The PDK used here is IHP SG13G2 with a modified .lib file: the timing, capacitance and power values were changed, while the .lef, .gds and wire RC files are unchanged. All results below are for the modified .lib, and differ from what the original PDK gives.

## config.mk

```make
export PLATFORM = ihp-sg13g2
export DESIGN_NAME = mem_req_arbiter_flat
export DESIGN_NICKNAME = d
export VERILOG_FILES = /design/src/rtl/mem_sys_pkg.sv /design/src/rtl/mem_req_arbiter_if.sv /design/src/rtl/mem_arb_pick.sv /design/src/rtl/mem_req_arbiter.sv /design/src/flat_wrapper.sv
export SDC_FILE = /design/constraint.sdc
export NUM_CORES = 1
export LEC_CHECK = 0
export BUFFER_PORTS_ARGS = -buffer_cell sg13g2_buf_2
export CAP_MARGIN = 20
export CELL_PAD_IN_SITES_DETAIL_PLACEMENT = 1
export CELL_PAD_IN_SITES_GLOBAL_PLACEMENT = 2
export CORE_ASPECT_RATIO = 0.6
export CORE_MARGIN = 20
export CORE_UTILIZATION = 31
export DETAILED_ROUTE_END_ITERATION = 7
export HOLD_SLACK_MARGIN = 0.03
export LIB_FILES = /design/modified/sg13g2_stdcell_typ_1p20V_25C.lib
export PLACE_DENSITY_LB_ADDON = 0.1
export SYNTH_ARGS = -nofsm -noshare
export SYNTH_HDL_FRONTEND = slang
export SYNTH_SLANG_ARGS = --single-unit
```

## constraint.sdc

```tcl
create_clock -name clk -period 7 [get_ports clk]
set_clock_uncertainty 0.15 [all_clocks]
set_input_delay 0.35 -clock clk [delete_from_list [all_inputs] [get_ports clk]]
set_output_delay 0.35 -clock clk [all_outputs]
set_load 0.02 [all_outputs]
```

## src/rtl/mem_sys_pkg.sv

```systemverilog
// Shared definitions for the memory-system arbiter: requester indices, arbiter FSM states,
// default line/address widths and the round-robin pointer update helper.
package mem_sys_pkg;

  localparam int unsigned CL_SIZE_DEFAULT = 128;
  localparam int unsigned ADDR_W_DEFAULT  = 32;

  // Requester count is fixed: one D$ port and two I$ bank ports.
  localparam int unsigned N_REQ       = 3;
  localparam int unsigned REQ_DC      = 0;
  localparam int unsigned REQ_IC_EVEN = 1;
  localparam int unsigned REQ_IC_ODD  = 2;

  localparam int unsigned PTR_W = 2;

  typedef enum logic [1:0] {
    ARB_IDLE,
    ARB_ISSUE,
    ARB_WAIT
  } arb_state_e;

  // Highest-priority index after a grant: the requester just behind the winner.
  function automatic logic [PTR_W-1:0] rr_next_ptr(input logic [N_REQ-1:0] winner);
    logic [PTR_W-1:0] nxt;
    unique case (winner)
      3'b001:  nxt = 2'd1;
      3'b010:  nxt = 2'd2;
      3'b100:  nxt = 2'd0;
      default: nxt = 2'd0;
    endcase
    return nxt;
  endfunction

endpackage

```

## src/rtl/mem_req_arbiter_if.sv

```systemverilog
// Bundle of requester-side and memory-side signals of the line-request arbiter.
// master: the arbiter's view. slave: the requesters plus backing memory.
interface mem_req_arbiter_if
  import mem_sys_pkg::*;
#(
  parameter int unsigned CL_SIZE = CL_SIZE_DEFAULT,
  parameter int unsigned ADDR_W  = ADDR_W_DEFAULT
);

  // Requester side
  logic [N_REQ-1:0]        req;
  logic [N_REQ*ADDR_W-1:0] req_addr;
  logic [N_REQ-1:0]        req_is_write;
  logic [CL_SIZE-1:0]      req_wdata;
  logic [N_REQ-1:0]        grant;
  logic [N_REQ-1:0]        resp_valid;
  logic [CL_SIZE-1:0]      resp_data;

  // Memory side
  logic                    mem_req_valid;
  logic                    mem_ready;
  logic [ADDR_W-1:0]       mem_addr;
  logic                    mem_is_write;
  logic [CL_SIZE-1:0]      mem_wdata;
  logic                    mem_resp_valid;
  logic [CL_SIZE-1:0]      mem_resp_data;

  logic                    arb_busy;

  modport master (
    input  req, req_addr, req_is_write, req_wdata,
    input  mem_ready, mem_resp_valid, mem_resp_data,
    output grant, resp_valid, resp_data,
    output mem_req_valid, mem_addr, mem_is_write, mem_wdata,
    output arb_busy
  );

  modport slave (
    output req, req_addr, req_is_write, req_wdata,
    output mem_ready, mem_resp_valid, mem_resp_data,
    input  grant, resp_valid, resp_data,
    input  mem_req_valid, mem_addr, mem_is_write, mem_wdata,
    input  arb_busy
  );

endinterface

```

## src/rtl/mem_arb_pick.sv

```systemverilog
// Combinational winner select for the memory-port arbiter.
// MEM_ARB_RR_EN defined  : round-robin search starting at ptr_i.
// MEM_ARB_RR_EN undefined: fixed priority D$ > I$ even > I$ odd, no pointer input.
module mem_arb_pick
  import mem_sys_pkg::*;
(
  input  logic [N_REQ-1:0] req_i,
`ifdef MEM_ARB_RR_EN
  input  logic [PTR_W-1:0] ptr_i,
`endif
  output logic [N_REQ-1:0] gnt_o
);

`ifdef MEM_ARB_RR_EN
  logic [PTR_W-1:0] idx;

  // First requesting index in the order ptr, ptr+1, ptr+2 (mod 3) wins.
  always_comb begin
    gnt_o = '0;
    idx   = '0;
    for (int k = 0; k < N_REQ; k++) begin
      idx = PTR_W'((int'(ptr_i) + k) % N_REQ);
      if (gnt_o == '0 && req_i[idx]) begin
        gnt_o[idx] = 1'b1;
      end
    end
  end
`else
  // Fixed priority: lowest index wins.
  always_comb begin
    gnt_o = '0;
    if (req_i[REQ_DC]) begin
      gnt_o[REQ_DC] = 1'b1;
    end else if (req_i[REQ_IC_EVEN]) begin
      gnt_o[REQ_IC_EVEN] = 1'b1;
    end else if (req_i[REQ_IC_ODD]) begin
      gnt_o[REQ_IC_ODD] = 1'b1;
    end
  end
`endif

endmodule

```

## src/rtl/mem_req_arbiter.sv

```systemverilog
// Shares one line-granular memory port between the D$ and the two I$ bank miss paths.
// One transaction in flight: pick in IDLE, present request in ISSUE, await response in WAIT.
// MEM_ARB_RR_EN selects round-robin arbitration (adds a pointer register); otherwise fixed
// priority.
module mem_req_arbiter
  import mem_sys_pkg::*;
#(
  parameter int unsigned CL_SIZE = CL_SIZE_DEFAULT,
  parameter int unsigned ADDR_W  = ADDR_W_DEFAULT
) (
  input  logic              clk,
  input  logic              rst,
  mem_req_arbiter_if.master bus
);

  // Byte-offset bits inside a line, forced to zero on mem_addr.
  localparam logic [ADDR_W-1:0] OffMask = ADDR_W'(CL_SIZE / 8 - 1);

  arb_state_e         state_q, state_d;
  logic [N_REQ-1:0]   pick;
  logic               pick_en;
  logic [ADDR_W-1:0]  pick_addr;

  logic [N_REQ-1:0]   grant_q, grant_d;
  logic [ADDR_W-1:0]  addr_q, addr_d;
  logic               is_write_q, is_write_d;
  logic [CL_SIZE-1:0] wdata_q, wdata_d;
  logic [N_REQ-1:0]   resp_valid_q, resp_valid_d;
  logic [CL_SIZE-1:0] resp_data_q, resp_data_d;

`ifdef MEM_ARB_RR_EN
  logic [PTR_W-1:0]   ptr_q, ptr_d;
`endif

  mem_arb_pick u_pick (
    .req_i (bus.req),
`ifdef MEM_ARB_RR_EN
    .ptr_i (ptr_q),
`endif
    .gnt_o (pick)
  );

  // No pick during the response-pulse cycle: the finishing requester still holds req there.
  assign pick_en = (state_q == ARB_IDLE) && (resp_valid_q == '0) && (|bus.req);

  // One-hot mux of the winner's address slice.
  always_comb begin
    pick_addr = '0;
    for (int i = 0; i < N_REQ; i++) begin
      if (pick[i]) begin
        pick_addr = pick_addr | bus.req_addr[i*ADDR_W +: ADDR_W];
      end
    end
  end

  // FSM state register.
  always_ff @(posedge clk or posedge rst) begin
    if (rst) begin
      state_q <= ARB_IDLE;
    end else begin
      state_q <= state_d;
    end
  end

  // FSM next-state logic.
  always_comb begin
    state_d = state_q;
    unique case (state_q)
      ARB_IDLE:  if (pick_en)            state_d = ARB_ISSUE;
      ARB_ISSUE: if (bus.mem_ready)      state_d = ARB_WAIT;
      ARB_WAIT:  if (bus.mem_resp_valid) state_d = ARB_IDLE;
      default:                           state_d = ARB_IDLE;
    endcase
  end

  // FSM outputs.
  always_comb begin
    bus.mem_req_valid = 1'b0;
    bus.arb_busy      = 1'b0;
    unique case (state_q)
      ARB_IDLE:  ;
      ARB_ISSUE: begin
        bus.mem_req_valid = 1'b1;
        bus.arb_busy      = 1'b1;
      end
      ARB_WAIT:  bus.arb_busy = 1'b1;
      default:   ;
    endcase
  end

  // Payload latch, grant tracking and response capture.
  always_comb begin
    grant_d      = grant_q;
    addr_d       = addr_q;
    is_write_d   = is_write_q;
    wdata_d      = wdata_q;
    resp_valid_d = '0;
    resp_data_d  = '0;
    // Grant is held through the pulse cycle and dropped after it.
    if (resp_valid_q != '0) begin
      grant_d = '0;
    end
    if (pick_en) begin
      grant_d    = pick;
      addr_d     = pick_addr & ~OffMask;
      // Only the D$ issues writebacks; I$ write flags are ignored.
      is_write_d = pick[REQ_DC] & (|(pick & bus.req_is_write));
      wdata_d    = bus.req_wdata;
    end
    if (state_q == ARB_WAIT && bus.mem_resp_valid) begin
      resp_valid_d = grant_q;
      resp_data_d  = is_write_q ? '0 : bus.mem_resp_data;
    end
  end

  // Datapath registers.
  always_ff @(posedge clk or posedge rst) begin
    if (rst) begin
      grant_q      <= '0;
      addr_q       <= '0;
      is_write_q   <= 1'b0;
      wdata_q      <= '0;
      resp_valid_q <= '0;
      resp_data_q  <= '0;
    end else begin
      grant_q      <= grant_d;
      addr_q       <= addr_d;
      is_write_q   <= is_write_d;
      wdata_q      <= wdata_d;
      resp_valid_q <= resp_valid_d;
      resp_data_q  <= resp_data_d;
    end
  end

`ifdef MEM_ARB_RR_EN
  // Round-robin pointer moves past each winner.
  always_comb begin
    ptr_d = ptr_q;
    if (pick_en) begin
      ptr_d = rr_next_ptr(pick);
    end
  end

  // Round-robin pointer register.
  always_ff @(posedge clk or posedge rst) begin
    if (rst) begin
      ptr_q <= '0;
    end else begin
      ptr_q <= ptr_d;
    end
  end
`endif

  assign bus.grant        = grant_q;
  assign bus.resp_valid   = resp_valid_q;
  assign bus.resp_data    = resp_data_q;
  assign bus.mem_addr     = addr_q;
  assign bus.mem_is_write = is_write_q;
  assign bus.mem_wdata    = wdata_q;

endmodule

```

## src/flat_wrapper.sv

```systemverilog
// flat-port wrapper written by rule: the top's interface ports become plain ports
module mem_req_arbiter_flat import mem_sys_pkg::*;
#(
  parameter int unsigned CL_SIZE = CL_SIZE_DEFAULT,
  parameter int unsigned ADDR_W  = ADDR_W_DEFAULT
)
  (clk, rst, bus_req, bus_req_addr, bus_req_is_write, bus_req_wdata, bus_mem_ready, bus_mem_resp_valid, bus_mem_resp_data, bus_grant, bus_resp_valid, bus_resp_data, bus_mem_req_valid, bus_mem_addr, bus_mem_is_write, bus_mem_wdata, bus_arb_busy);
  mem_req_arbiter_if #(.CL_SIZE(CL_SIZE), .ADDR_W(ADDR_W)) bus_i ();
  input  logic clk;
  input  logic rst;
  input wire logic [$bits(bus_i.req)-1:0] bus_req;
  input wire logic [$bits(bus_i.req_addr)-1:0] bus_req_addr;
  input wire logic [$bits(bus_i.req_is_write)-1:0] bus_req_is_write;
  input wire logic [$bits(bus_i.req_wdata)-1:0] bus_req_wdata;
  input wire logic [$bits(bus_i.mem_ready)-1:0] bus_mem_ready;
  input wire logic [$bits(bus_i.mem_resp_valid)-1:0] bus_mem_resp_valid;
  input wire logic [$bits(bus_i.mem_resp_data)-1:0] bus_mem_resp_data;
  output wire logic [$bits(bus_i.grant)-1:0] bus_grant;
  output wire logic [$bits(bus_i.resp_valid)-1:0] bus_resp_valid;
  output wire logic [$bits(bus_i.resp_data)-1:0] bus_resp_data;
  output wire logic [$bits(bus_i.mem_req_valid)-1:0] bus_mem_req_valid;
  output wire logic [$bits(bus_i.mem_addr)-1:0] bus_mem_addr;
  output wire logic [$bits(bus_i.mem_is_write)-1:0] bus_mem_is_write;
  output wire logic [$bits(bus_i.mem_wdata)-1:0] bus_mem_wdata;
  output wire logic [$bits(bus_i.arb_busy)-1:0] bus_arb_busy;
  assign bus_i.req = bus_req;
  assign bus_i.req_addr = bus_req_addr;
  assign bus_i.req_is_write = bus_req_is_write;
  assign bus_i.req_wdata = bus_req_wdata;
  assign bus_i.mem_ready = bus_mem_ready;
  assign bus_i.mem_resp_valid = bus_mem_resp_valid;
  assign bus_i.mem_resp_data = bus_mem_resp_data;
  assign bus_grant = bus_i.grant;
  assign bus_resp_valid = bus_i.resp_valid;
  assign bus_resp_data = bus_i.resp_data;
  assign bus_mem_req_valid = bus_i.mem_req_valid;
  assign bus_mem_addr = bus_i.mem_addr;
  assign bus_mem_is_write = bus_i.mem_is_write;
  assign bus_mem_wdata = bus_i.mem_wdata;
  assign bus_arb_busy = bus_i.arb_busy;
  mem_req_arbiter #(.CL_SIZE(CL_SIZE), .ADDR_W(ADDR_W)) u_core (.clk(clk), .rst(rst), .bus(bus_i));
endmodule
```

## ihp-sg13g2_excerpts/config.mk

```make
# From ihp-sg13g2/config.mk (excerpt)
# A value set with ?= is a default, which the design's own settings replace.
export DONT_USE_CELLS += \
sg13g2_lgcp_1 \
sg13g2_sighold \
sg13g2_slgcp_1 \
sg13g2_dfrbp_2
export CORE_MARGIN ?= 17.5
export PLACE_DENSITY ?= 0.65
export MIN_ROUTING_LAYER    ?= Metal2
export MAX_ROUTING_LAYER    ?= Metal5
```

## ihp-sg13g2_excerpts/tech.lef

```lef
# From ihp-sg13g2/lef/sg13g2_tech.lef (excerpt)
LAYER Metal2
  TYPE ROUTING ;
  DIRECTION VERTICAL ;
  PITCH 0.48 ;
  WIDTH 0.20 ;
END Metal2
LAYER Metal3
  TYPE ROUTING ;
  DIRECTION HORIZONTAL ;
  PITCH 0.42 ;
  WIDTH 0.20 ;
END Metal3
LAYER Metal4
  TYPE ROUTING ;
  DIRECTION VERTICAL ;
  PITCH 0.48 ;
  WIDTH 0.20 ;
END Metal4
LAYER Metal5
  TYPE ROUTING ;
  DIRECTION HORIZONTAL ;
  PITCH 0.42 ;
  WIDTH 0.20 ;
END Metal5
# From ihp-sg13g2/lef/sg13g2_stdcell.lef (excerpt)
SITE CoreSite
  CLASS CORE ;
  SIZE 0.48 BY 3.78 ;
END CoreSite
```

## ihp-sg13g2_excerpts/setRC.tcl

```tcl
# From ihp-sg13g2/setRC.tcl (excerpt)
# kohm/um and pF/um, for estimates until the routed wires are extracted.
set_layer_rc -layer Metal2 -resistance 2.53519E-03 -capacitance 1.69121E-04
set_layer_rc -layer Metal3 -resistance 1.54329E-03 -capacitance 1.82832E-04
set_layer_rc -layer Metal4 -resistance 6.31424E-04 -capacitance 1.66454E-04
set_layer_rc -layer Metal5 -resistance 6.84051E-04 -capacitance 8.57431E-05
set_wire_rc -signal -resistance 2.07259E-03 -capacitance 1.73072E-04
set_wire_rc -clock -resistance 2.48603E-03 -capacitance 1.44812E-04
```

## ihp-sg13g2_excerpts/modified/cells.lib

```liberty
/* modified .lib (not the original values) */
/* An excerpt, not the whole library; the values are the modified ones that the flow read. It holds,
   for a selection of cell families, the type with the most instances after synthesis of run 1. Some
   cells of the worst setup path after layout of run 1 are included. Delay tables are given for some
   arcs of that path, cut to the rows and columns near its slews and loads. Further tables are
   examples, with their first few index points only. Other cells, attributes and tables are omitted.
   */
/* /design/modified/sg13g2_stdcell_typ_1p20V_25C.lib (modified) */
library (sg13g2_stdcell_typ_1p20V_25C) {
  delay_model : table_lookup;
  capacitive_load_unit (1,pf);
  leakage_power_unit : "1pW";
  time_unit : "1ns";
  voltage_unit : "1V";
  nom_voltage : 1.2;
  power_lut_template (POWER_7x7ds1) {
    variable_1 : input_transition_time;
    variable_2 : total_output_net_capacitance;
  }
  lu_table_template (TIMING_DELAY_7x7ds1) {
    variable_1 : input_net_transition;
    variable_2 : total_output_net_capacitance;
  }
  power_lut_template (passive_POWER_7x1ds1) {
    variable_1 : input_transition_time;
  }
  cell (sg13g2_a21oi_1) {
    area : 9.072;
    cell_leakage_power : 203.769;
    pin (Y) {
      direction : "output";
      function : "!((A1*A2)+B1)";
      max_capacitance : 0.3;
      timing () {
        related_pin : "A1";
        timing_sense : negative_unate;
        timing_type : combinational;
        cell_rise (TIMING_DELAY_7x7ds1) {
          index_1 ("0.0186, 0.0966");
          index_2 ("0.001, 0.0234, 0.039");
          values ( \
            "0.0675507, 0.257332, 0.38698", \
            "0.104613, 0.304073, 0.434331" \
          );
        }
      }
    }
    pin (A1) {
      direction : "input";
      capacitance : 0.00271253;
    }
    pin (A2) {
      direction : "input";
      capacitance : 0.00274454;
    }
    pin (B1) {
      direction : "input";
      capacitance : 0.00259046;
    }
  }
  cell (sg13g2_and2_1) {
    area : 9.072;
    cell_leakage_power : 198.158;
    pin (X) {
      direction : "output";
      function : "(A*B)";
      max_capacitance : 0.3;
      timing () {
        related_pin : "B";
        timing_sense : positive_unate;
        timing_type : combinational;
        cell_rise (TIMING_DELAY_7x7ds1) {
          index_1 ("0.0966, 0.174");
          index_2 ("0.001, 0.0234");
          values ( \
            "0.128245, 0.215982", \
            "0.154804, 0.244049" \
          );
        }
      }
      internal_power () {
        related_pin : "B";
        rise_power (POWER_7x7ds1) {
          index_1 ("0.0186, 0.0966, 0.174");
          index_2 ("0.001, 0.0234, 0.039");
          values ( \
            "0.00588025, 0.00618311, 0.00618488", \
            "0.00569473, 0.00596584, 0.00603833", \
            "0.00566093, 0.00588693, 0.00591309" \
          );
        }
      }
    }
    pin (A) {
      direction : "input";
      capacitance : 0.00231373;
    }
    pin (B) {
      direction : "input";
      capacitance : 0.00230787;
    }
  }
  cell (sg13g2_buf_1) {
    area : 7.2576;
    cell_leakage_power : 138.999;
    pin (X) {
      direction : "output";
      function : "A";
      max_capacitance : 0.3;
      timing () {
        related_pin : "A";
        timing_sense : positive_unate;
        timing_type : combinational;
        cell_rise (TIMING_DELAY_7x7ds1) {
          index_1 ("0.0966, 0.174, 0.3294, 0.6408, 1.263");
          index_2 ("0.001, 0.0234, 0.039");
          values ( \
            "0.124461, 0.223842, 0.289312", \
            "0.155682, 0.256168, 0.321515", \
            "0.199362, 0.304056, 0.369279", \
            "0.258084, 0.373512, 0.438176", \
            "0.337141, 0.472758, 0.537304" \
          );
        }
      }
    }
    pin (A) {
      direction : "input";
      capacitance : 0.00165227;
    }
  }
  cell (sg13g2_buf_2) {
    area : 9.072;
    pin (X) {
      direction : "output";
      function : "A";
      max_capacitance : 0.6;
      timing () {
        related_pin : "A";
        timing_sense : positive_unate;
        timing_type : combinational;
        cell_rise (TIMING_DELAY_7x7ds1) {
          index_1 ("0.0186, 0.0966");
          index_2 ("0.001, 0.0468, 0.078");
          values ( \
            "0.0841024, 0.189303, 0.254951", \
            "0.140263, 0.247085, 0.31266" \
          );
        }
      }
    }
    pin (A) {
      direction : "input";
      capacitance : 0.00191206;
    }
  }
  cell (sg13g2_dfrbpq_1) {
    area : 48.9888;
    cell_leakage_power : 862.772;
    pin (Q) {
      direction : "output";
      function : "IQ";
      max_capacitance : 0.3;
      timing () {
        related_pin : "CLK";
        timing_sense : non_unate;
        timing_type : rising_edge;
        cell_rise (TIMING_DELAY_7x7ds1) {
          index_1 ("0.0186, 0.0966");
          index_2 ("0.001, 0.0234");
          values ( \
            "0.146933, 0.208263", \
            "0.18225, 0.24412" \
          );
        }
      }
    }
    pin (CLK) {
      direction : "input";
      capacitance : 0.00182799;
      internal_power () {
        rise_power (passive_POWER_7x1ds1) {
          index_1 ("0.0186, 0.0966");
          values ( \
            "0.0109363, 0.0105539" \
          );
        }
      }
    }
    pin (D) {
      direction : "input";
      capacitance : 0.000936949;
    }
    pin (RESET_B) {
      direction : "input";
      capacitance : 0.0033572;
    }
    ff (IQ,IQN) {
      clear : "RESET_B'";
      clocked_on : "CLK";
      next_state : "D";
    }
  }
  cell (sg13g2_dlygate4sd3_1) {
    area : 16.3296;
    pin (X) {
      direction : "output";
      function : "A";
      max_capacitance : 0.3;
      timing () {
        related_pin : "A";
        timing_sense : positive_unate;
        timing_type : combinational;
        cell_rise (TIMING_DELAY_7x7ds1) {
          index_1 ("0.0186, 0.0966");
          index_2 ("0.001, 0.0234");
          values ( \
            "0.517576, 0.634433", \
            "0.578503, 0.695416" \
          );
        }
      }
    }
    pin (A) {
      direction : "input";
      capacitance : 0.00109628;
    }
  }
  cell (sg13g2_inv_1) {
    area : 5.4432;
    cell_leakage_power : 107.735;
    pin (Y) {
      direction : "output";
      function : "!(A)";
      max_capacitance : 0.3;
      timing () {
        related_pin : "A";
        timing_sense : negative_unate;
        timing_type : combinational;
        cell_rise (TIMING_DELAY_7x7ds1) {
          index_1 ("0.0186, 0.0966, 0.174");
          index_2 ("0.001, 0.0234, 0.039");
          values ( \
            "0.0322866, 0.133288, 0.201175", \
            "0.0625384, 0.199985, 0.270577", \
            "0.0776511, 0.252817, 0.331642" \
          );
        }
      }
    }
    pin (A) {
      direction : "input";
      capacitance : 0.0026954;
    }
  }
  cell (sg13g2_mux2_1) {
    area : 18.144;
    cell_leakage_power : 421.24;
    pin (X) {
      direction : "output";
      function : "(!S*A0)+(S*A1)";
      max_capacitance : 0.3;
      timing () {
        related_pin : "A0";
        timing_sense : positive_unate;
        timing_type : combinational;
        cell_rise (TIMING_DELAY_7x7ds1) {
          index_1 ("0.0186, 0.0966, 0.174");
          index_2 ("0.001, 0.0234");
          values ( \
            "0.120532, 0.228273", \
            "0.174713, 0.282962", \
            "0.211583, 0.321194" \
          );
        }
      }
      internal_power () {
        related_pin : "S";
        rise_power (POWER_7x7ds1) {
          index_1 ("0.0186, 0.0966");
          index_2 ("0.001, 0.0234, 0.039");
          values ( \
            "0.00462915, 0.00482326, 0.00483728", \
            "0.00458257, 0.00476683, 0.00479662" \
          );
        }
      }
    }
    pin (A0) {
      direction : "input";
      capacitance : 0.00208541;
    }
    pin (A1) {
      direction : "input";
      capacitance : 0.00216346;
    }
    pin (S) {
      direction : "input";
      capacitance : 0.00378773;
    }
  }
  cell (sg13g2_nand2_1) {
    area : 7.2576;
    pin (Y) {
      direction : "output";
      function : "!(A*B)";
      max_capacitance : 0.3;
      timing () {
        related_pin : "B";
        timing_sense : negative_unate;
        timing_type : combinational;
        cell_fall (TIMING_DELAY_7x7ds1) {
          index_1 ("0.0186, 0.0966");
          index_2 ("0.001, 0.0234");
          values ( \
            "0.0336585, 0.123048", \
            "0.0573066, 0.158458" \
          );
        }
      }
    }
    pin (A) {
      direction : "input";
      capacitance : 0.00253962;
    }
    pin (B) {
      direction : "input";
      capacitance : 0.00262075;
    }
  }
  cell (sg13g2_nand3b_1) {
    area : 12.7008;
    cell_leakage_power : 215.238;
    pin (Y) {
      direction : "output";
      function : "!(!A_N*B*C)";
      max_capacitance : 0.3;
    }
    pin (A_N) {
      direction : "input";
      capacitance : 0.00195585;
    }
    pin (B) {
      direction : "input";
      capacitance : 0.00261632;
    }
    pin (C) {
      direction : "input";
      capacitance : 0.00263106;
    }
  }
  cell (sg13g2_nor2_1) {
    area : 7.2576;
    cell_leakage_power : 91.2159;
    pin (Y) {
      direction : "output";
      function : "!(A+B)";
      max_capacitance : 0.3;
    }
    pin (A) {
      direction : "input";
      capacitance : 0.00282783;
    }
    pin (B) {
      direction : "input";
      capacitance : 0.00271473;
    }
  }
  cell (sg13g2_nor3_1) {
    area : 9.072;
    pin (Y) {
      direction : "output";
      function : "!(A+B+C)";
      max_capacitance : 0.3;
      timing () {
        related_pin : "C";
        timing_sense : negative_unate;
        timing_type : combinational;
        cell_rise (TIMING_DELAY_7x7ds1) {
          index_1 ("0.0186, 0.0966");
          index_2 ("0.0234, 0.039, 0.0648");
          values ( \
            "0.455507, 0.69868, 1.10018", \
            "0.50787, 0.751997, 1.1546" \
          );
        }
      }
    }
    pin (A) {
      direction : "input";
      capacitance : 0.00280021;
    }
    pin (B) {
      direction : "input";
      capacitance : 0.0028107;
    }
    pin (C) {
      direction : "input";
      capacitance : 0.00269585;
    }
  }
  cell (sg13g2_o21ai_1) {
    area : 9.072;
    cell_leakage_power : 235.55;
    pin (Y) {
      direction : "output";
      function : "!((A1+A2)*B1)";
      max_capacitance : 0.3;
      timing () {
        related_pin : "A1";
        timing_sense : negative_unate;
        timing_type : combinational;
        cell_rise (TIMING_DELAY_7x7ds1) {
          index_1 ("0.0186, 0.0966, 0.174");
          index_2 ("0.001, 0.0234, 0.039");
          values ( \
            "0.0715204, 0.239281, 0.354153", \
            "0.102023, 0.273954, 0.389129", \
            "0.121856, 0.303629, 0.419225" \
          );
        }
      }
    }
    pin (A1) {
      direction : "input";
      capacitance : 0.00225894;
    }
    pin (A2) {
      direction : "input";
      capacitance : 0.0022382;
    }
    pin (B1) {
      direction : "input";
      capacitance : 0.00215045;
    }
  }
  cell (sg13g2_or3_1) {
    area : 12.7008;
    cell_leakage_power : 234.092;
    pin (X) {
      direction : "output";
      function : "(A+B+C)";
      max_capacitance : 0.3;
      timing () {
        related_pin : "A";
        timing_sense : positive_unate;
        timing_type : combinational;
        cell_rise (TIMING_DELAY_7x7ds1) {
          index_1 ("0.0186, 0.0966");
          index_2 ("0.001, 0.0234");
          values ( \
            "0.0690753, 0.141451", \
            "0.112823, 0.18562" \
          );
        }
      }
    }
    pin (A) {
      direction : "input";
      capacitance : 0.00243858;
    }
    pin (B) {
      direction : "input";
      capacitance : 0.00237597;
    }
    pin (C) {
      direction : "input";
      capacitance : 0.0022589;
    }
  }
  cell (sg13g2_tielo) {
    area : 7.2576;
    cell_leakage_power : 67.6822;
    pin (L_LO) {
      direction : "output";
      function : "0";
    }
  }
}
```

The following results are with the modified .lib, not the original.
==> Word level (Yosys, flattened, before mapping) <==
Cells that the tools add are included.
{ "totals": {"output_inout_bits": 297, "input_bits": 362, "elab_cells": 46, "register_bits": 293} }
{ "op_classes": {"muxes": 19, "reduce_logical": 11, "n_eq_ne": 5, "bitwise_logic": 4} }
{ "op_table": {"columns": ["cell", "n"], "rows": [
  ["2-to-1 mux 128 bit", 2],
  ["2-to-1 mux 32 bit", 3],
  ["bitwise OR 32 bit", 2],
  ["2-to-1 mux 3 bit", 3],
  ["2-to-1 mux 2 bit", 4],
  ["2-to-1 mux 1 bit", 6],
  ["one-hot mux 2 bit (3 select lines)", 1],
  ["OR reduction 3 bit", 2],
  ["inequality test 2 bit, second input constant", 2],
  ["AND 3 bit", 1],
  ["logical AND 1 bit", 3],
  ["logical NOT 3 bit", 1],
  ["AND reduction 3 bit", 1],
  ["nonzero test 3 bit", 1],
  ["== test 2 x 1 -> 1 bit, second input constant", 1],
  ["== test 2 bit, second input constant", 1],
  ["logical NOT 2 bit", 1],
  ["inequality test 2 x 1 -> 1 bit, second input constant", 1],
  ["nonzero test 2 bit", 1],
  ["OR reduction 2 bit", 1],
  ["AND 1 bit", 1]
]} }

==> Logic depth before layout (Yosys ltp) <==
Gate-level depths: netlist of run 1.
{ "logic_depth": {"word_depth": 6, "depth_mapped": 7, "ltp_nobuf": 3} }

==> Cells and area by module <==
From an unflattened synthesis of run 1, not the netlist that was laid out.
{ "hier_totals": {"hier_cells": 748, "hier_area_um2": 20394.6} }
{ "by_module_without_submodules": {"columns": ["module", "area_per_inst_um2", "seq_area_each_um2", "n_inst", "cells_per_inst"], "rows": [
  ["mem_req_arbiter", 20352.9, 14353.7, 1, 744],
  ["mem_arb_pick", 41.7, 0.0, 1, 4]
]} }

==> Least setup slack after synthesis of run 1 <==
No wires, ideal clock.
{ "synth_timing": {"path_kind": "input port to flip-flop", "start": "input bus_req[0]", "end": "register u_core.wdata_q[115] (netlist: u_core.bus.mem_wdata[115])", "path_buffers": 4, "arrival_time_ns": 1.433, "required_ns": 6.736, "slack_ns": 5.303, "stages": 7, "setup_ns": 0.114, "path_cell_list": "buf_4 -> nor3_2 -> nor3_2 -> buf_8 -> buf_16 -> buf_8 -> mux2_1"} }
{ "synth_via": {"elab_chain_cells": 2} }
{ "synth_rtl": {"columns": ["element", "line_no", "text"], "rows": [
  ["from (decl)", "flat_wrapper.sv:11", "input wire logic [$bits(bus_i.req)-1:0] bus_req;"],
  ["OR reduction 3 bit", "mem_req_arbiter.sv:44", "assign pick_en = (state_q == ARB_IDLE) && (resp_valid_q == '0) && (|bus.req);"],
  ["logical AND 1 bit", "mem_req_arbiter.sv:44", null],
  ["to (signal assigned)", "mem_req_arbiter.sv:129", "wdata_q <= wdata_d;"],
  ["to (decl)", "mem_req_arbiter.sv:27", "logic [CL_SIZE-1:0] wdata_q, wdata_d;"]
]} }
No other way between the ends.
A chain may end at the register's enable or synchronous reset.

==> Worst setup path after layout of run 1 <==
{ "layout_timing": {"start": "input bus_mem_resp_valid", "end": "register u_core.resp_data_q[6] (netlist: u_core.bus.resp_data[6])"} }
{ "layout_via": {"elab_chain_cells": 2} }
{ "layout_rtl": {"columns": ["element", "line_no", "text"], "rows": [
  ["from (decl)", "flat_wrapper.sv:16", "input wire logic [$bits(bus_i.mem_resp_valid)-1:0] bus_mem_resp_valid;"],
  ["logical AND 1 bit", "mem_req_arbiter.sv:110", "if (state_q == ARB_WAIT && bus.mem_resp_valid) begin"],
  ["2-to-1 mux 128 bit", "mem_req_arbiter.sv:110", null],
  ["via u_core.resp_data_d[6]", "mem_req_arbiter.sv:29", "logic [CL_SIZE-1:0] resp_data_q, resp_data_d;"],
  ["to (signal assigned)", "mem_req_arbiter.sv:131", "resp_data_q <= resp_data_d;"],
  ["to (decl)", "mem_req_arbiter.sv:29", null]
]} }
The timed path passes the listed nets, and every way through them passes these cells.

==> The excerpt's cells in the synthesized netlist of run 1 <==
{ "synth_cells_by_type": {"columns": ["cell_type", "n", "area_um2"], "rows": [
  ["dfrbpq_1", 293, 14353.7],
  ["mux2_1", 157, 2848.6],
  ["and2_1", 132, 1197.5],
  ["a21oi_1", 31, 281.2],
  ["nand3b_1", 29, 368.3],
  ["inv_1", 29, 157.9],
  ["buf_1", 18, 130.6],
  ["buf_2", 17, 154.2],
  ["o21ai_1", 4, 36.3],
  ["nand2_1", 3, 21.8],
  ["nor2_1", 3, 21.8],
  ["or3_1", 1, 12.7],
  ["nor3_1", 1, 9.1],
  ["tielo", 1, 7.3],
  ["types not in the excerpt (9)", 57, 1004.1],
  ["total", 776, 20605.1]
]} }

==> Worst setup path after layout of run 1, arc by arc <==
Extracted parasitics: loads include the wires, and delays are computed at the effective capacitance, not at the whole load.
{ "layout_path_start": {"path_kind": "input port to flip-flop", "port_arrival_ns": 0.3500} }
{ "layout_path_arcs": {"columns": ["cell_type", "arc", "edge_in_out", "input_wire_delay_ns", "in_slew_ns", "fanout", "load_pF", "arc_delay_ns", "t_out_ns"], "rows": [
  ["dlygate4sd3_1", "A -> X", "rise -> rise", 0.0001, 0.0002, 1, 0.0090, 0.5449, 0.8950],
  ["buf_2", "A -> X", "rise -> rise", 0.0001, 0.0839, 2, 0.0084, 0.1482, 1.0434],
  ["nand2_1", "B -> Y", "rise -> fall", 0.0000, 0.0466, 2, 0.0090, 0.0756, 1.1190],
  ["nor3_1", "C -> Y", "fall -> rise", 0.0001, 0.0692, 6, 0.0337, 0.6491, 1.7682],
  ["buf_1", "A -> X", "rise -> rise", 0.0016, 0.7854, 6, 0.0323, 0.4328, 2.2026],
  ["buf_1", "A -> X", "rise -> rise", 0.0008, 0.2135, 5, 0.0202, 0.2535, 2.4569],
  ["buf_1", "A -> X", "rise -> rise", 0.0002, 0.1376, 6, 0.0250, 0.2474, 2.7045],
  ["buf_1", "A -> X", "rise -> rise", 0.0004, 0.1627, 6, 0.0308, 0.2819, 2.9868],
  ["buf_1", "A -> X", "rise -> rise", 0.0008, 0.1976, 7, 0.0256, 0.2724, 3.2600],
  ["and2_1", "B -> X", "rise -> rise", 0.0003, 0.1668, 1, 0.0024, 0.1579, 3.4182]
]} }
{ "layout_path_end": {"arrival_time_ns": 3.4182, "required_ns": 7.1304, "slack_ns": 3.7122} }

The following results are with the modified .lib, not the original.
==> reports/metrics.cfg, run 1 <==
[timing]
slew_headroom_pct = 68.68
final-setup-viol-count = 0
slew_violations = 0
min_period_ns = 3.288
final-hold-violation-count = 0
tightest_slew_ns = 0.7854
timing.final.crit_share_pct = 46.97
drv_fanout = 0
fmax_ghz = 0.3042
grt_setup_unrepaired = no
worst_slack_ns = 3.712
setup_tns_ns = 0

[worst_setup_path]
cp_slowest_stage_delay_ns = 0.65
cp-startpoint = bus_mem_resp_valid
worst-path-max-fanout = 7
end_kind = flop
start_kind = primary input
critical_path.cell_chain = dlygate4sd3_1, buf_2, nand2_1, nor3_1, buf_1, buf_1, buf_1, buf_1, buf_1, and2_1
path_class = in -> reg
regToRegEndpoint = u_core.bus.mem_wdata[63]
r2r_cells = 8
cp_top_family = buffers and inverters
cp.required_ns = 7.13
arrival_ns = 3.42
cpMostUsedCell = buf_1
rr_startpoint = u_core.bus.resp_valid[0]
cpMaxStageDelayCell = nor3_1
reg2reg_setup_slack_ns = 3.99
worst-path-buf-inv = 7

[global_routing]
grt_overflow = 0
grt_antenna_before_repair = 0
grtUsageTotal_pct = 9.585
grt_pass1_wl_um = 94680
grt_max_degree = 9
grt_pass1_vias = 10730

[place]
hpwl_um = 53560
place_congestion = 0.5951
dp.cells = 1481
post-place-ws_ns = 3.596
port_buffers = 640

[synthesis]
synth_cells = 776
synth_cell_types = 23
yosys_register_bits = 293
syn_area_per_cell_um2 = 26.55
synth_area_um2 = 20610
ys_seq_area_share_pct = 69.66
ys.warnings.count = 1

[floorplanning]
fp.dieH_um = 239.7
start_util_pct = 31.52
core_um2 = 65380
tap-cell-count = 0
fp.dieArea_um2 = 89370
row_count = 52
boundaryPins = 659
die_w_um = 372.8

[cells_and_area]
final_common_cell = buf_2
multi_input_area_um2 = 5198
final_nets = 2149
drive_above_1_share_pct = 38.68
finalCoreUtilization_pct = 50.22
final_cells = 1789
diodes = 0
ff_latch_area_um2 = 14350
final_cell_mix = 640 x buf_2, 293 x dfrbpq_1, 258 x dlygate4sd3_1
n_fill_cell = 4047
area_growth_pct = 59.36

[drt]
totalWireLength_um = 68490
wl_per_cell_um = 38.28
drt_iter0_drc = 474
detail_route.vias_per_cell = 5.395
drc = 0
detail_route.first_pass.iterations = 4
ant_nets = 0
num_vias = 9652

[clocking]
cts-buffers-inserted = 46
cts-root-buf = buf_16
post_cts_resize_count = 0
clock_latency_ns = 0.39
cts_buffer_depth = 3
cts_tree = built
clk_pin_slew_ns = 0.03
h-tree-depth = 3
clock-sinks = 293

[min_path]
hold_start = bus_req_wdata[122]
whs_endpoint = u_core.bus.mem_wdata[122]
hold_class = in -> reg
min_path_cells = 2

[pwr]
powerDensity_nw_per_um2 = 162.8
power.total_mw = 5.345
peakVddDrop_mv = 1.908
power_leakage_nw = 2707

[status]
status = finished, final reports clean

[run]
cap_violations = 0

## logic make-up after synthesis
| family | Yosys count | synth area share, % |
|---|---|---|
| compound gates | 63 | 3.015 |
| buf+inv | 84 | 5.081 |
| mux | 157 | 13.82 |
| other cells | 1 | 0.03522 |
| simple gates | 178 | 8.383 |
| flops | 293 | 69.66 |
## what timing repair did
item,in CTS,in global routing
endpoints found under the setup margin,0,0
hold endpoints to repair,257,0
setup buffers,0,0
hold buffers,258,0
## report_power, final
group / internal [mW] / switching [mW]
clock: 0.527 / 0.404
sequential: 2.97 / 0.138
combinational: 0.467 / 0.836
total: 3.97 / 1.38
## sequential cells by signal, indices dropped and copies added, names as in the netlist
name and flops:
u_core.bus.grant 3, u_core.bus.mem_addr 28, u_core.bus.mem_is_write 1, u_core.bus.mem_wdata 128, u_core.bus.resp_data 128, u_core.bus.resp_valid 3, u_core.state_q 2
## synth_stat cells
cell type  number  share of area, %
nor2b_1         1             0.044
o21ai_1         4              0.18
or2_1           1             0.044
inv_1          29              0.77
nand3_1         1             0.044
tielo           1             0.035
nand2_1         3              0.11
nor3_1          1             0.044
nor3_2          2              0.16
buf_4           7              0.49
a21oi_1        31               1.4
buf_16          9               2.0
nand3b_1       29               1.8
mux2_1        157                14
or3_1           1             0.062
nand2b_1        4              0.18
dfrbpq_1      293                70
nor2_1          3              0.11
a22oi_1        28               1.5
buf_2          17              0.75
buf_8           4              0.46
buf_1          18              0.63
and2_1        132               5.8
## layer usage
metal / up-vias / wire length [um] / track usage [%]
Metal5: - / 0 / 0
Metal2: 4697 / 41760 / 26.43
Metal1: 4866 / - / -
Metal3: 89 / 25540 / 13.07
Metal4: 0 / 1183 / 0.2123
## worst max-delay path by stage
stage	end	depth (start not counted)
floorplan	u_core.bus.grant[0]	1
global placement	u_core.bus.mem_wdata[63]	9
detailed placement	u_core.bus.mem_wdata[59]	9
CTS	u_core.bus.resp_data[17]	10
global route	u_core.bus.resp_data[6]	10
finish	u_core.bus.resp_data[6]	10
## metrics by stage
stage               hold WS [ns]  area, um^2
floorplan                 0.1790       20630
global placement          0.1299       26390
detailed placement        0.1294       26390
CTS                      0.03602       32840
global route             0.03221       32840
finish                   0.09423       32840
## layout make-up
class | instances | share of cell area, %
inverter | 29 | 0.4807
timing repair buffer | 1015 | 33.10
tie | 4 | 0.08841
sequential | 293 | 43.71
multi-input combinational | 398 | 15.83
clock inverter | 1 | 0.02210
clock buffer | 49 | 6.769
No activity file was read; power rests on OpenSTA's default activity.
==> inputs of run 2 (changes only) <==
clock period = 3.4 ns   (was 7 ns; I/O delays follow)
The following results are with the modified .lib, not the original.
==> run 2 against run 1 <==
  * Cell area rose by 1.6%
  * Die area is the same
  * Wire length rose by 1.1%
  * Register-to-register slack lost 3.1 ns
  * Flip-flop and latch count is the same
  * Cell count is 2.0% higher
  * Core utilization is 0.79 points higher
  * Non-clock buffer count rose by 36
  * Worst hold slack lost 0.023 ns
  * Clock-buffer cell count unchanged
  * Critical path depth decreased by 4
==> reports/metrics.cfg, run 2 (synthesis gave the netlist of run 1 again) <==
[clocking]
cts_buffer_depth = 3  ; unchanged
cts_setup_buffers = 0  ; unchanged
clock_latency_ns = 0.40  ; about the same
clk_pin_slew_ns = 0.04  ; about the same
clock-sinks = 293  ; unchanged
h-tree-depth = 3  ; unchanged
cts-root-buf = buf_16
cts_tree = built
cts-buffers-inserted = 46  ; unchanged

[status]
status = finished, final reports clean

[worst_setup_path]
worst-path-max-fanout = 8  ; +1
end_kind = flop
cp.required_ns = 3.53  ; -3.60 ns
reg2reg_setup_slack_ns = 0.85  ; -3.14 ns
arrival_ns = 2.67  ; -0.75 ns
r2r_cells = 6  ; -2
regToRegEndpoint = u_core.bus.mem_wdata[10]
path_class = reg -> reg
start_kind = flop
rr_startpoint = u_core.bus.resp_valid[0]

[pwr]
power_leakage_nw = 2668  ; -1.4%
peakVddDrop_mv = 3.358  ; +76%
powerDensity_nw_per_um2 = 330.9  ; +100%

[global_routing]
grt_overflow = 0  ; unchanged
grt_pass1_vias = 10730  ; +0.056%
grt_max_degree = 9  ; unchanged
grt_pass1_wl_um = 96080  ; +1.5%
grtUsageTotal_pct = 9.742  ; +0.16 points
grt_antenna_before_repair = 0  ; unchanged

[timing]
setup_tns_ns = 0  ; unchanged
fmax_ghz = 0.3928
final-setup-viol-count = 0  ; unchanged
slew_violations = 0  ; unchanged
grt_setup_unrepaired = no
drv_fanout = 0  ; unchanged
slew_headroom_pct = 79.44  ; +11 points
worst_slack_ns = 0.8540  ; -2.858 ns
tightest_slew_ns = 0.5156  ; -0.2697 ns
min_period_ns = 2.546
final-hold-violation-count = 0  ; unchanged
timing.final.crit_share_pct = 74.88

[drt]
drc = 0  ; unchanged
detail_route.vias_per_cell = 5.391  ; about the same
detail_route.first_pass.iterations = 4  ; unchanged
metal4WireLength_um = 1180  ; -0.25%
ant_nets = 0  ; unchanged
num_vias = 9839  ; +1.9%
totalWireLength_um = 69210  ; +1.1%
drt_iter0_drc = 571  ; +20%
wirelength_metal2_um = 43500  ; +4.2%
wl_per_cell_um = 37.92  ; -0.94%
wl_metal3_um = 24530  ; -4.0%

[min_path]
hold_class = in -> reg
min_path_cells = 4  ; +2
hold_start = bus_req_addr[21]
whs_endpoint = u_core.bus.mem_addr[21]

[floorplanning]
die_w_um = 372.8  ; unchanged
start_util_pct = 31.52  ; unchanged
core_um2 = 65380  ; unchanged
fp.dieArea_um2 = 89370  ; unchanged
tap-cell-count = 0  ; unchanged
row_count = 52  ; unchanged
boundaryPins = 659  ; unchanged
fp.dieH_um = 239.7  ; unchanged

[run]
cap_violations = 0  ; unchanged

[place]
hpwl_um = 53850  ; +0.54%
post-place-ws_ns = 0.6625  ; -2.933 ns
place_congestion = 0.5881  ; -1.2%
port_buffers = 640  ; unchanged

[cells_and_area]
final_nets = 2185  ; +1.7%
diodes = 0  ; unchanged
drive_above_1_share_pct = 38.19  ; -0.49 points
final_common_cell = buf_2
final_cell_mix = 644 x buf_2, 293 x dfrbpq_1, 285 x dlygate4sd3_1
area_growth_pct = 61.86

[run 2: cell types whose count changed in the layout (fill, tap and decap cells not counted), sizes merged]
cell and change:
dlygate4sd3 +27, buf +9
[run 2: layer usage]
layer / global-route usage [%] / part of all wire, % / up-vias
Metal5: 0 / 0 / -
Metal4: 0.08962 / 1.7 / 0
Metal3: 12.43 / 35 / 129
Metal2: 28.05 / 63 / 4761
Metal1: - / - / 4949
[run 2: how the worst max path moves through the flow]
stage | startpoint | to | slack (ns) | cells past startpoint
after global placement | bus_req[0] | u_core.bus.mem_wdata[10] | 0.79 | 7
final | u_core.bus.resp_valid[0] | u_core.bus.mem_wdata[10] | 0.85 | 6
after floorplan | rst | u_core.bus.grant[0] | 0.32 | 1
after global routing | u_core.bus.resp_valid[0] | u_core.bus.mem_wdata[12] | 0.60 | 6
after CTS | u_core.bus.resp_valid[0] | u_core.bus.mem_wdata[12] | 0.76 | 6
after detailed placement | bus_req[0] | u_core.bus.mem_wdata[12] | 0.66 | 7
[run 2: layout make-up]
type / count / area [um^2]
fill: 4048 / 32030
sequential: 293 / 14350
timing repair buffer: 1051 / 11380
multi-input combinational: 398 / 5198
clock buffer: 49 / 2223
inverter: 29 / 159.7
tie: 4 / 29.03
clock inverter: 1 / 7.258
[run 2: metrics by stage]
stage	utilization, %	total power, mW	instances	area [um^2]	hold slack, ns
3_3_place_gp	40.48	9.016	1490	26470	0.1517
6_report	51.01	11.04	1825	33350	0.07172
4_1_cts	51.01	11.10	1825	33350	0.03068
5_1_grt	51.01	11.52	1825	33350	0.03714
3_5_place_dp	40.48	9.042	1490	26470	0.1287
2_1_floorplan	-	8.071	779	20630	0.09864
[run 2: where the power goes]
group          total (mW)  switching [mW]  internal, mW
Sequential           6.41           0.293          6.12
Clock                1.91           0.824          1.08
Combinational        2.72            1.74         0.977
[run 2: what timing repair did]
action,CTS,global route
hold buffers,285,0
hold endpoints to repair,278,0
gates resized for setup,0,0
[run 2: worst max-delay path, stage by stage (launching register included)]
cell      delay, ns
dfrbpq_1       0.17
or3_1          0.22
nor3_2         0.50
buf_2          0.37
buf_1          0.29
buf_1          0.37
mux2_1         0.36
==> inputs of run 3 (changes only) <==
clock period = 2.6 ns   (was 3.4 ns; I/O delays follow)
The following results are with the modified .lib, not the original.
==> run 3 against run 2 <==
  * Die area is the same
  * Setup slack worse by 0.51 ns
  * Core utilization rose by 0.63 points
  * Sequential power rose by 31%
  * Critical path depth increased by 1
  * Combinational power increased by 31%
  * Via count grew 0.61%
  * Global-route usage barely moved
  * Cell count up 1.5%
  * Non-clock buffer count up 28
  * Register-to-register slack worse by 0.40 ns
  * Critical path type is now in -> reg
  * Highest routed layer unchanged
==> reports/metrics.cfg, run 3 (synthesis gave the netlist of run 1 again) <==
[timing]
slew_headroom_pct = 84.27  ; +4.8 points
whs_ns = 0.07357  ; +0.001854 ns
grt_setup_unrepaired = no
timing.final.crit_share_pct = 86.68
final-hold-violation-count = 0  ; unchanged
setup_tns_ns = 0  ; unchanged
slew_violations = 0  ; unchanged
final-setup-viol-count = 0  ; unchanged
tightest_slew_ns = 0.3945  ; -0.1211 ns
drv_fanout = 0  ; unchanged
fmax_ghz = 0.4437
worst_slack_ns = 0.3463  ; -0.5076 ns
min_period_ns = 2.254

[clocking]
cts_buffer_depth = 3  ; unchanged
cts_tree = built
h-tree-depth = 3  ; unchanged
cts-root-buf = buf_16
clk_pin_slew_ns = 0.03  ; about the same
cts-buffers-inserted = 46  ; unchanged
clock-sinks = 293  ; unchanged
clock_latency_ns = 0.39  ; about the same
post_cts_resize_count = 0  ; unchanged

[pwr]
swShare_pct = 25.82  ; -0.045 points
pwr-share-seq_pct = 58.0  ; about the same
p_int_mw = 10.71  ; +31%
powerDensity_nw_per_um2 = 427.7  ; +29%
peakVddDrop_mv = 5.223  ; +56%
power_leakage_nw = 2656  ; -0.46%
power.clock.fraction_pct = 17.3  ; about the same
switching_power_mw = 3.729  ; +31%
power_frac_comb_pct = 24.7  ; about the same

[status]
status = finished, final reports clean

[worst_setup_path]
path_class = in -> reg
worst-path-max-fanout = 8  ; unchanged
critical_path.cell_chain = buf_2, dlygate4sd3_1, nor3_2, nor3_2, buf_1, buf_1, mux2_1
cp_slowest_stage_delay_ns = 0.57  ; +0.07 ns
cp.depth = 7  ; +1
cpMaxStageDelayCell = dlygate4sd3_1
start_kind = primary input
worst-path-buf-inv = 4  ; +1
cp.required_ns = 2.73  ; -0.80 ns
end_kind = flop
cp_top_family = buffers and inverters
arrival_ns = 2.38  ; -0.29 ns
r2r_cells = 5  ; -1

[cells_and_area]
stdcell_area_um2 = 33760  ; +1.2%
finalCoreUtilization_pct = 51.64  ; +0.63 points
final_nets = 2213  ; +1.3%
final_cell_mix = 642 x buf_2, 308 x dlygate4sd3_1, 293 x dfrbpq_1
diodes = 0  ; unchanged
drive_above_1_share_pct = 37.51  ; -0.69 points
final_common_cell = buf_2
area_growth_pct = 63.86
n_fill_cell = 4028  ; -0.49%

[global_routing]
grt_pass1_vias = 10830  ; +0.89%
grt_antenna_before_repair = 0  ; unchanged
grt_max_degree = 9  ; unchanged
grt_overflow = 0  ; unchanged
grt_pass1_wl_um = 96600  ; +0.54%
grtUsageTotal_pct = 9.789  ; +0.047 points

[floorplanning]
boundaryPins = 659  ; unchanged
fp.dieArea_um2 = 89370  ; unchanged
row_count = 52  ; unchanged
fp.dieH_um = 239.7  ; unchanged
core_um2 = 65380  ; unchanged
tap-cell-count = 0  ; unchanged
start_util_pct = 31.52  ; unchanged
die_w_um = 372.8  ; unchanged

[min_path]
min_path_cells = 4  ; unchanged
hold_class = in -> reg

[drt]
detail_route.first_pass.iterations = 4  ; unchanged
detail_route.vias_per_cell = 5.342  ; -0.91%
drt_iter0_drc = 565  ; -1.1%
wl_per_cell_um = 37.46  ; -1.2%
drc = 0  ; unchanged
ant_nets = 0  ; unchanged
num_vias = 9899  ; +0.61%
totalWireLength_um = 69420  ; +0.30%

[run]
cap_violations = 0  ; unchanged

[place]
port_buffers = 640  ; unchanged
place_congestion = 0.5997  ; +2.0%
placed_cell_area_um2 = 26500  ; +0.14%
hpwl_um = 54180  ; +0.61%
post-place-ws_ns = 0.3647  ; -0.2977 ns

## run 3: cell types whose count changed in the layout (fill, tap and decap cells not counted), sizes merged
cell,before,now
dlygate4sd3,285,308
buf,815,820
## run 3: final cells by class
class,instances,area [um^2],area share [%]
inverters,29,163.3,0.4836
flip-flops and latches,293,14350,42.51
clock buffers,49,2223,6.583
multi-input cells,398,5198,15.40
repair buffers,1079,11790,34.92
tie cells,4,29.03,0.08598
clock inverters,1,7.258,0.02149
## run 3: final timing paths
path	startpoint	to	slack, ns
setup / recovery	bus_req[1]	u_core.bus.mem_wdata[14]	0.35
hold / removal	bus_req_addr[18]	u_core.bus.mem_addr[18]	0.07
setup reg to reg	u_core.bus.resp_valid[0]	u_core.bus.mem_wdata[14]	0.45
hold reg to reg	u_core.bus.grant[2]	u_core.bus.resp_valid[2]	0.14
max in group asynchronous	rst	u_core.bus.resp_data[13]	0.79
min in group asynchronous	rst	u_core.bus.resp_data[79]	0.49
## run 3: per-stage QoR
step | instances | power, mW
6_report | 1853 | 14.44
5_1_grt | 1853 | 15.10
4_1_cts | 1853 | 14.55
3_5_place_dp | 1495 | 11.85
3_3_place_gp | 1495 | 11.81
2_1_floorplan | 779 | 10.52
## run 3: power groups by stage
stage | sequential, mW | clock (mW) | combinational [mW]
detailed placement | 8.44 | 0 | 3.40
floorplan | 9.21 | 0 | 1.31
global placement | 8.42 | 0 | 3.39
CTS | 8.38 | 2.57 | 3.60
finish | 8.38 | 2.50 | 3.56
global route | 8.50 | 2.73 | 3.87
## run 3: what timing repair did
| item | CTS | global route |
|---|---|---|
| setup buffers | 0 | 0 |
| hold buffers | 308 | 0 |
| hold endpoints to repair | 294 | 0 |
## run 3: worst register-to-register path: cells and delay by family, from the launching register on
family	cells	stage delay, ns
DFF	1	0.17
muxes	1	0.35
buffers and inverters	2	0.75
and+or+nand+nor	2	0.61
## run 3: per-layer routing
layer / global-route usage, % / vias to the layer above / routed length [um]
Metal1: - / 5008 / -
Metal2: 27.90 / 4732 / 42920
Metal3: 12.57 / 159 / 24480
Metal4: 0.2783 / 0 / 2018
Metal5: 0 / - / 0
